==> config.mk <==
export PLATFORM = asap7
export DESIGN_NAME = time_stamp_recorder
export DESIGN_NICKNAME = d
export VERILOG_FILES = /design/src/rtl/time_stamp_recorder.sv
export SDC_FILE = /design/constraint.sdc
export NUM_CORES = 1
export LEC_CHECK = 0
export ABC_CLOCK_PERIOD_IN_PS = 290
export CELL_PAD_IN_SITES_DETAIL_PLACEMENT = 1
export CELL_PAD_IN_SITES_GLOBAL_PLACEMENT = 1
export CORE_UTILIZATION = 45
export CORNER = BC
export CTS_CLUSTER_SIZE = 12
export DETAILED_ROUTE_END_ITERATION = 7
export DONT_BUFFER_PORTS = 1
export PLACE_DENSITY_LB_ADDON = 0.1
export SLEW_MARGIN = 25
export SYNTH_ARGS = -nofsm -noshare
export SYNTH_HDL_FRONTEND = slang
export SYNTH_SLANG_ARGS = --single-unit
export TNS_END_PERCENT = 50
==> constraint.sdc <==
# times in ps, capacitances in fF
create_clock -name clk -period 290 [get_ports clk]
set_input_delay 14.5 -clock clk [delete_from_list [all_inputs] [get_ports clk]]
set_output_delay 14.5 -clock clk [all_outputs]
set_load 5 [all_outputs]
==> src/rtl/time_stamp_recorder.sv <==
// Parking-slot time stamp recorder: prescaled clock, per-slot entry stamps, exit stamp pairs.
// Optional overstay tracking enabled by defining TIME_STAMP_RECORDER_OVERSTAY_EN.
module time_stamp_recorder #(
    parameter int SLOTS    = 8,
    parameter int SW       = 3,
    parameter int TW       = 8,
    parameter int TICK_DIV = 1000
) (
    input  logic             clk,
    input  logic             rst,
    input  logic             entry_req,
    input  logic [SW-1:0]    entry_slot,
    input  logic             exit_req,
    input  logic [SW-1:0]    exit_slot,
    output logic [TW-1:0]    time_now,
    output logic [TW-1:0]    time_in,
    output logic [TW-1:0]    time_out,
    output logic [SW-1:0]    stamp_slot,
    output logic             stamp_valid,
    output logic [SLOTS-1:0] occupied,
    output logic             err,
    output logic             stamp_ovf
);

    localparam int PW = (TICK_DIV > 1) ? $clog2(TICK_DIV) : 1;

    logic [PW-1:0]    r_presc;
    logic [TW-1:0]    r_time;
    logic [TW-1:0]    r_stamp [SLOTS];
    logic [SLOTS-1:0] r_occ;
    logic [TW-1:0]    r_time_in;
    logic [TW-1:0]    r_time_out;
    logic [SW-1:0]    r_slot;
    logic             r_valid;
    logic             r_err;

    logic [SLOTS-1:0] w_ent_hit;
    logic [SLOTS-1:0] w_ext_hit;
    logic [TW-1:0]    w_ext_stamp;
    logic [TW-1:0]    w_time_nxt;
    logic             w_tick;
    logic             w_ext_ok;
    logic             w_ent_ok;
    logic             w_err;

    assign w_tick     = (r_presc == PW'(TICK_DIV - 1));
    assign w_time_nxt = r_time + 1'b1;

    // Out-of-range indices match no slot, so they fall out as illegal.
    always_comb begin
        w_ext_stamp = '0;
        for (int i = 0; i < SLOTS; i++) begin
            w_ent_hit[i] = entry_req && (entry_slot == SW'(i));
            w_ext_hit[i] = exit_req && (exit_slot == SW'(i));
            if (w_ext_hit[i]) w_ext_stamp = r_stamp[i];
        end
    end

    assign w_ext_ok = |(w_ext_hit & r_occ);
    // A same-slot exit frees the slot for the entry in the same edge.
    assign w_ent_ok = |(w_ent_hit & (~r_occ | w_ext_hit));
    assign w_err    = (entry_req && !w_ent_ok) || (exit_req && !w_ext_ok);

    always_ff @(posedge clk) begin
        if (rst) begin
            r_presc    <= '0;
            r_time     <= '0;
            r_occ      <= '0;
            r_time_in  <= '0;
            r_time_out <= '0;
            r_slot     <= '0;
            r_valid    <= 1'b0;
            r_err      <= 1'b0;
            for (int i = 0; i < SLOTS; i++) r_stamp[i] <= '0;
        end else begin
            r_presc <= w_tick ? '0 : r_presc + 1'b1;
            if (w_tick) r_time <= w_time_nxt;
            r_valid <= w_ext_ok;
            r_err   <= w_err;
            if (w_ext_ok) begin
                r_time_in  <= w_ext_stamp;
                r_time_out <= r_time;
                r_slot     <= exit_slot;
            end
            for (int i = 0; i < SLOTS; i++) begin
                if (w_ext_hit[i] && r_occ[i]) r_occ[i] <= 1'b0;
                if (w_ent_hit[i] && w_ent_ok) begin
                    r_occ[i]   <= 1'b1;
                    r_stamp[i] <= r_time;
                end
            end
        end
    end

`ifdef TIME_STAMP_RECORDER_OVERSTAY_EN
    logic [SLOTS-1:0] r_ovf;
    logic             r_stamp_ovf;
    logic             w_ext_ovf;

    assign w_ext_ovf = |(w_ext_hit & r_ovf);

    // The counter catching up to a stored stamp means the dwell aliased.
    always_ff @(posedge clk) begin
        if (rst) begin
            r_ovf       <= '0;
            r_stamp_ovf <= 1'b0;
        end else begin
            if (w_ext_ok) r_stamp_ovf <= w_ext_ovf;
            for (int i = 0; i < SLOTS; i++) begin
                if (w_ent_hit[i] && w_ent_ok)
                    r_ovf[i] <= 1'b0;
                else if (w_tick && r_occ[i] && (r_stamp[i] == w_time_nxt))
                    r_ovf[i] <= 1'b1;
            end
        end
    end

    assign stamp_ovf = r_stamp_ovf;
`else
    assign stamp_ovf = 1'b0;
`endif

    assign time_now    = r_time;
    assign time_in     = r_time_in;
    assign time_out    = r_time_out;
    assign stamp_slot  = r_slot;
    assign stamp_valid = r_valid;
    assign occupied    = r_occ;
    assign err         = r_err;

endmodule

# Yosys cells after proc, flatten, opt, wreduce, memory -nomap -nowiden
# Memory sizes are Yosys's and may differ from the RTL's.
# Index checks and enable logic that the tools add are counted.
op_classes:
  n_addsub: 2
  n_eq_ne: 15
  muxes: 58
  n_bitwise: 12
  reduce_logical: 50
op_table:
  columns: ["cell", "n"]
  rows:
  - ["8-bit two-way mux", 16]
  - ["1-bit two-way mux", 42]
  - ["1-bit logical AND", 34]
  - ["3-bit == test, second input constant", 8]
  - ["8-bit bitwise AND", 2]
  - ["2-bit nonzero test", 8]
  - ["8-bit OR reduction", 2]
  - ["3-bit by 2-bit == test with 1-bit output, second input constant", 4]
  - ["10-bit by 1-bit adder with 10-bit output, second input constant", 1]
  - ["10-bit == test, second input constant", 1]
  - ["8-bit by 1-bit adder with 8-bit output, second input constant", 1]
  - ["8-bit inverter", 1]
  - ["1-bit bitwise OR", 8]
  - ["8-bit bitwise OR", 1]
  - ["3-bit by 1-bit == test with 1-bit output, second input constant", 2]
  - ["3-bit zero test", 2]
  - ["1-bit zero test", 2]
  - ["2-bit OR reduction", 1]
  - ["1-bit logical OR", 1]
word_totals:
  regBits: 47
  mem_bits_rw: 64
  out_inout_bits: 38
  mem_count: 1
memory_table:
  columns: ["memory", "words", "width", "rd", "rd_clocked_by_memory_dff", "wr", "line_no", "rtl"]
  rows:
  - ["r_stamp", 8, 8, 8, 0, 8, "29", "logic [TW-1:0] r_stamp [SLOTS];"]

# Longest topological paths before layout
# Gate-level depths: netlist of the first run.
depth:
  depth_word: 10
  ltp_mapped: 8

# Worst setup path after synthesis of the first run
# No wires, ideal clock.
synth_path:
  path_kind: "reg-to-reg"
  start: "register r_presc[0]"
  end: "register r_time[6] (netlist: time_now[6])"
  setup_time_ps: 15.2
  t_arrival_ps: 190.4
  slack_ps: 84.4
  path_stages_with_launch: 7
  path_buffers: 1
  cell_sequence: "DFFHQNx1 OR3x1 OR5x1 BUFx3 OR5x1 NAND2x1 AND3x2"
synth_via:
  elab_chain_cells: 1
synth_lines:
  columns: ["item", "line_no", "rtl"]
  rows:
  - ["start, declared", "27", "logic [PW-1:0] r_presc;"]
  - ["start signal, assigned", "76", "r_presc <= w_tick ? '0 : r_presc + 1'b1;"]
  - ["10-bit == test", "46", "assign w_tick = (r_presc == PW'(TICK_DIV - 1));"]
  - ["end signal, assigned", "77", "if (w_tick) r_time <= w_time_nxt;"]
  - ["end, declared", "28", "logic [TW-1:0] r_time;"]
# Every way passes these cells.
# A chain may end at the register's enable or synchronous reset.

# Worst setup path in the final report of the first run
# Ends and elaborated chain as after synthesis.

==> results of run 1 <==
==> per-stage QoR <==
stage / hold slack [ps] / setup WS, ps
final: 2.169 / 71.41
after floorplan: 25.49 / 84.44
after global placement: 12.99 / 75.32
after global routing: 0.5663 / 65.93
after CTS: 0.1606 / 74.06
after detailed placement: 12.97 / 73.52
==> worst max-delay path, cell delays in order, from the launching register on <==
cell and delay, ps:
DFFHQNx1 52, OR3x1 32, OR5x1 51, OR5x1 41, NAND2x1 10, AND3x2 21
==> sequential cells by signal, indices dropped and copies added, names as in the netlist <==
register and flops:
stamp_valid 1, time_in 8, occupied 8, r_stamp 64
stamp_slot 3, time_out 8, time_now 8, r_presc 10
err 1
==> synthesized netlist by cell type <==
cell      number  area share (%)
OA211x2       84              12
BUFx2         32             2.9
XNOR2x2        2            0.40
TIELOx1        1           0.054
AND3x1        19             2.1
OA33x2         1            0.18
OR2x2          9            0.98
AO222x2        1            0.22
OAI22x1        1            0.18
AO31x2         5             1.5
AND3x2         1            0.13
OA22x2         3            0.54
AO21x1        25             2.7
INVx4          1            0.11
AND5x1         1            0.15
DFFHQNx1     111              40
OAI21x1        6            0.87
XOR2x2         2            0.40
NAND2x1       87             9.5
AOI22x1        2            0.36
OR3x1         44             4.8
OR4x1         13             1.7
AO221x1        1            0.18
AND4x1        11             1.4
OA21x2         6            0.76
AND2x2        18             2.0
AOI211x1       1            0.22
XNOR2x1        2            0.44
INVx2          2            0.15
NAND3x1        1            0.20
AO32x1         5            0.73
BUFx6f         3            0.54
OR5x1          3            0.44
OA31x2         4             1.1
NOR3x1         1            0.20
BUFx3         15             1.6
INVx1         70             3.8
AOI21x1       16             2.3
NOR2x1         9            0.98
OR3x2          1            0.13
NAND2x2        4            0.73
==> report_power, final <==
group	leakage (nW)	internal [mW]	switching, mW
sequential	18.2	0.604	0.0134
clock	1.30	0.0983	0.225
combinational	34.6	0.0595	0.0814
==> area by class of cell <==
cell class / instances / area [um^2] / area share [%]
inverters: 73 / 3.266 / 3.869
multi-input cells: 389 / 40.59 / 48.09
tie cells: 1 / 0.04374 / 0.05182
flip-flops and latches: 111 / 32.37 / 38.35
well taps: 98 / 2.858 / 3.386
clock buffers: 9 / 0.9185 / 1.088
repair buffers: 39 / 2.974 / 3.524
clock inverters: 7 / 1.385 / 1.641
==> logic make-up after synthesis <==
group                     after synthesis
and+or+nand+nor                       222
AOI/OAI and AO/OA                     161
buffers and inverters                 123
DFF                                   111
xor gates and xnor gates                6
other                                   1
==> routing by layer <==
metal | part of all wire (%) | vias to the layer above | track usage [%]
M6 | 0 | 0 | 0
M2 | 41 | 3194 | 24.07
M5 | 2.3 | 0 | 2.303
M7 | 0 | - | 0
M1 | - | 2153 | -
M3 | 48 | 298 | 20.24
M4 | 8.9 | 42 | 2.641
==> repair_timing <==
item                       CTS  global route
setup endpoints to repair    0             0
hold endpoints to repair    26             1
hold buffers                33             1
==> worst max path at each step <==
stage | start | endpoint | slack (ps) | cells after the start
6_report | r_presc[0]$_SDFF_PP0_ | time_now[6]$_SDFFE_PP0P_ | 71 | 5
5_1_grt | occupied[5]$_SDFFE_PP0P_ | time_in[5]$_SDFFE_PP0P_ | 66 | 6
4_1_cts | r_presc[0]$_SDFF_PP0_ | time_now[6]$_SDFFE_PP0P_ | 74 | 5
3_5_place_dp | r_presc[0]$_SDFF_PP0_ | time_now[6]$_SDFFE_PP0P_ | 74 | 5
3_3_place_gp | r_presc[0]$_SDFF_PP0_ | time_now[6]$_SDFFE_PP0P_ | 75 | 5
2_1_floorplan | r_presc[0]$_SDFF_PP0_ | time_now[6]$_SDFFE_PP0P_ | 84 | 6
==> metrics.cfg, run 1 <==
[power_and_ir_drop]
p_total_mw = 1.081
p_leak_nw = 54.10
vdd_drop_max_mv = 4.616
powerDensity_nw_per_um2 = 12810

[placed_design]
hpwl_um = 1266
dp_cells = 677
dpl_cell_area_um2 = 79.62
gp_congestion = 0.5582
io_buffers = 0

[grt]
grt_pass1_vias = 5168
grt_use_total_pct = 10.13
grt_first_pass_wirelength_um = 2921
grt-ovfl-total = 0
grt_max_degree = 95

[cells_and_area]
final_nets = 634
drive_gt1_share_pct = 31.64
final_cells = 727
post-route-cell-area_um2 = 84.40
syn_to_final_growth_pct = 5.045
final_cell_mix = DFFHQNx1 (111), NAND2x1 (87), OA211x2 (84)
final_common_cell = DFFHQNx1
diodes = 0
final_core_util_pct = 48.03
nFillCells = 1146

[timing]
clock.fmax_mhz = 4575
slew_headroom_pct = 30.65
post-route-period-util_pct = 75.38
drv_slew = 0
tns_ps = 0
setup_viol = 0
period_minus_slack_ps = 218.6
hold_viol = 0
finClkSkew_ps = 4.311
rsz0062_at_grt = no
tightest_slew_ps = 221.9

[worst_hold_path]
hold_end = time_in[7]$_SDFFE_PP0P_
whs_path_depth = 4
worstHoldStart = exit_req
hp-class = in2reg

[clock_tree]
clk_pin_slew_ps = 27
postCtsSetupRepairBufs = 0
cts_tree = built
clockBufferDepth = 2
cts_buffers = 9
cts_resized = 0
clock_latency_ps = 52
root_buffer = BUFx4
h-tree-depth = 3
clock-sinks = 111

[flow_run]
maxCapViolCount = 0

[synth]
synth-seq-cells = 111
yosys.area_share.simple_pct = 25.26
synthAdderAreaFrac_pct = 0
syn_nets = 634
syn_inst = 624
synth_comb_area_leader = simple AND/OR/NAND/NOR gates
yosysWarnings = 1
synth_compound_area_share_pct = 24.02
synth.avg_cell_area_um2 = 0.1288
seq_area_frac_synth_pct = 40.28
synth_cell_types = 41
yosys.area_share.xor_xnor_pct = 1.234
syn_area_um2 = 80.35

[worst_setup_path]
crit_path_end_kind = flip-flop
r2r-end = time_now[6]$_SDFFE_PP0P_
critPathLaunchType = flip-flop
critical_path_class = reg2reg
ff2ff_path_depth = 5
cp_max_fo = 8
reg2reg_from = r_presc[0]$_SDFF_PP0_
arrival_ps = 261
reg2reg_slack_ps = 71
critPathRequiredTime_ps = 333

[drt]
wl_per_cell_um = 2.659
vias = 5687
wl_m4_um = 172
m2_length_um = 785
dr.first_iter.drc_count = 147
via_per_inst = 7.823
drtAntennaViolNets = 0
drt_pass1_iterations = 4
drc_errors = 0
wirelength_um = 1933
m3WireLength_um = 929

[floorplan]
core-area_um2 = 175.7
die_y_um = 15.36
die_w_um = 15.36
placementRows = 49
io_pins = 48
dieArea_um2 = 236.0
initial_core_util_pct = 45.72

[status]
status = complete, no violations

(Power assumes the default switching activity.)
==> run 2, diff against run 1 <==
--- a/config.mk
+++ b/config.mk
@@ -5,7 +5,7 @@
 export SDC_FILE = /design/constraint.sdc
 export NUM_CORES = 1
 export LEC_CHECK = 0
-export ABC_CLOCK_PERIOD_IN_PS = 290
+export ABC_CLOCK_PERIOD_IN_PS = 220
 export CELL_PAD_IN_SITES_DETAIL_PLACEMENT = 1
 export CELL_PAD_IN_SITES_GLOBAL_PLACEMENT = 1
 export CORE_UTILIZATION = 45
==> constraint.sdc (replaced) <==
# times in ps, capacitances in fF
create_clock -name clk -period 220 [get_ports clk]
set_input_delay 11 -clock clk [delete_from_list [all_inputs] [get_ports clk]]
set_output_delay 11 -clock clk [all_outputs]
set_load 5 [all_outputs]
==> metrics.cfg, run 2 (synthesis results as in run 1) <==
[drt]
via_per_inst = 7.777  ; was 7.823
drt_pass1_iterations = 4  ; unchanged
vias = 5817  ; was 5687
dr.first_iter.drc_count = 187  ; was 147
wirelength_um = 2001  ; was 1933 um
drc_errors = 0  ; unchanged
wl_m4_um = 175  ; was 172 um
m3WireLength_um = 968  ; was 929 um
drtAntennaViolNets = 0  ; unchanged
m2_length_um = 819  ; was 785 um
wl_per_cell_um = 2.675  ; was 2.659 um

[worst_hold_path]
hp-class = in2reg  ; unchanged
whs_path_depth = 4  ; unchanged

[cells_and_area]
largest_reg_flops = 64  ; unchanged
final_cell_mix = DFFHQNx1 (111), NAND2x1 (86), OA211x2 (84)  ; was DFFHQNx1 (111), NAND2x1 (87), OA211x2 (84)
diodes = 0  ; unchanged
nFillCells = 1186  ; was 1146
regMostFlops = r_stamp  ; unchanged
final_nets = 656  ; was 634
top_regs = r_stamp x64, r_presc x10  ; unchanged
final_common_cell = DFFHQNx1  ; unchanged
drive_gt1_share_pct = 34.00  ; was 31.64%
syn_to_final_growth_pct = 7.930  ; was 5.045%
final_core_util_pct = 49.34  ; was 48.03%

[timing]
post-route-period-util_pct = 95.87  ; was 75.38%
tns_ps = 0  ; unchanged
hold_viol = 0  ; unchanged
rsz0062_at_grt = no  ; unchanged
clock.fmax_mhz = 4741  ; was 4575 MHz
finClkSkew_ps = 5.027  ; was 4.311 ps
drv_slew = 0  ; unchanged
slew_headroom_pct = 63.47  ; was 30.65%
setup_viol = 0  ; unchanged
period_minus_slack_ps = 210.9  ; was 218.6 ps
tightest_slew_ps = 116.9  ; was 221.9 ps

[clock_tree]
clockBufferDepth = 2  ; unchanged
cts_buffers = 9  ; unchanged
clock-sinks = 111  ; unchanged
h-tree-depth = 3  ; unchanged
cts_tree = built  ; unchanged
root_buffer = BUFx4  ; unchanged
clk_pin_slew_ps = 27  ; about the same
clock_latency_ps = 52  ; about the same

[floorplan]
io_pins = 48  ; unchanged
die_w_um = 15.36  ; unchanged
core-area_um2 = 175.7  ; unchanged
die_y_um = 15.36  ; unchanged
initial_core_util_pct = 45.72  ; unchanged
placementRows = 49  ; unchanged
dieArea_um2 = 236.0  ; unchanged

[worst_setup_path]
critPathLaunchType = flip-flop  ; unchanged
path_common_cell = OR5x1  ; unchanged
arrival_ps = 254  ; was 261 ps
crit_path_end_kind = flip-flop  ; unchanged
ff2ff_path_depth = 5  ; unchanged
worst_path_max_delay_cell = OR5x1  ; was DFFHQNx1
critical_path_class = reg2reg  ; unchanged
critPathRequiredTime_ps = 263  ; was 333 ps
crit_chain = OR3x1 > OR5x1 > OR5x1 > NAND2x1 > AND3x2  ; unchanged
cp_max_fo = 8  ; unchanged
max_stage_delay_ps = 52  ; about the same

[grt]
grt_first_pass_wirelength_um = 3017  ; was 2921 um
grt_use_total_pct = 10.49  ; was 10.13%
grt_pass1_vias = 5351  ; was 5168
grt_max_degree = 32  ; was 95
grt-ovfl-total = 0  ; unchanged

[placed_design]
hpwl_um = 1318  ; was 1266 um
gp_congestion = 0.5732  ; was 0.5582
io_buffers = 0  ; unchanged

[power_and_ir_drop]
p_leak_nw = 57.41  ; was 54.10 nW
vdd_drop_max_mv = 4.696  ; was 4.616 mV
powerDensity_nw_per_um2 = 18170  ; was 12810 nW/um^2

[status]
status = complete, no violations  ; unchanged

[flow_run]
maxCapViolCount = 0  ; unchanged

==> run 2: final cells by class <==
| class | count | area, um^2 | share of cell area, % |
|---|---|---|---|
| Multi-Input combinational cell | 389 | 40.65 | 46.87 |
| Sequential cell | 111 | 32.37 | 37.32 |
| Timing Repair Buffer | 61 | 5.001 | 5.767 |
| Inverter | 73 | 3.266 | 3.766 |
| Tap cell | 98 | 2.858 | 3.295 |
| Clock buffer | 12 | 2.231 | 2.572 |
| Clock inverter | 3 | 0.3062 | 0.3531 |
| Tie cell | 1 | 0.04374 | 0.05044 |
==> run 2: critical path, delay by kind of cell (launching register included) <==
| family | cells | cell delay, ps |
|---|---|---|
| flip-flops | 1 | 47 |
| AND/OR/NAND/NOR | 5 | 153 |
==> run 2: worst paths after layout <==
kind                           startpoint  slack [ps]                  endpoint
setup / recovery    r_presc[2]$_SDFF_PP0_           9  time_now[6]$_SDFFE_PP0P_
hold / removal              entry_slot[2]           3            err$_SDFF_PP0_
setup reg to reg    r_presc[2]$_SDFF_PP0_           9  time_now[6]$_SDFFE_PP0P_
hold reg to reg   time_in[6]$_SDFFE_PP0P_          47   time_in[6]$_SDFFE_PP0P_
==> run 2: metrics by stage <==
stage	std cells	hold slack, ps	total power, mW	cell area [um^2]	setup slack (ps)
3_5_place_dp	694	9.840	1.017	81.28	1.461
6_report	748	2.629	1.576	86.72	9.090
2_1_floorplan	624	21.99	1.019	80.35	14.44
3_3_place_gp	694	9.730	1.015	81.28	7.031
4_1_cts	748	0.2385	1.581	86.66	3.571
5_1_grt	748	0.2234	1.609	86.72	5.061
==> run 2: what timing repair did <==
item | in CTS | in global routing
hold buffers | 39 | 0
setup buffers | 0 | 0
resized for setup | 0 | 1
endpoints found under the hold margin | 27 | 0
setup endpoints to repair | 0 | 11
==> run 2: layer usage <==
| layer | up-vias | track usage [%] | part of all wire, % |
|---|---|---|---|
| M7 | - | 0 | 0 |
| M6 | 0 | 0 | 0 |
| M5 | 0 | 1.984 | 1.9 |
| M4 | 37 | 2.862 | 8.7 |
| M3 | 284 | 21.22 | 48 |
| M2 | 3300 | 24.83 | 41 |
| M1 | 2196 | - | - |
==> run 2: power by group <==
part           leakage (nW)  internal (mW)  switching [mW]  total, mW
Sequential             18.2          0.795          0.0166      0.812
Clock                  2.30          0.291           0.274      0.566
Combinational          36.9         0.0850           0.113      0.198
Total                  57.4           1.17           0.404       1.58
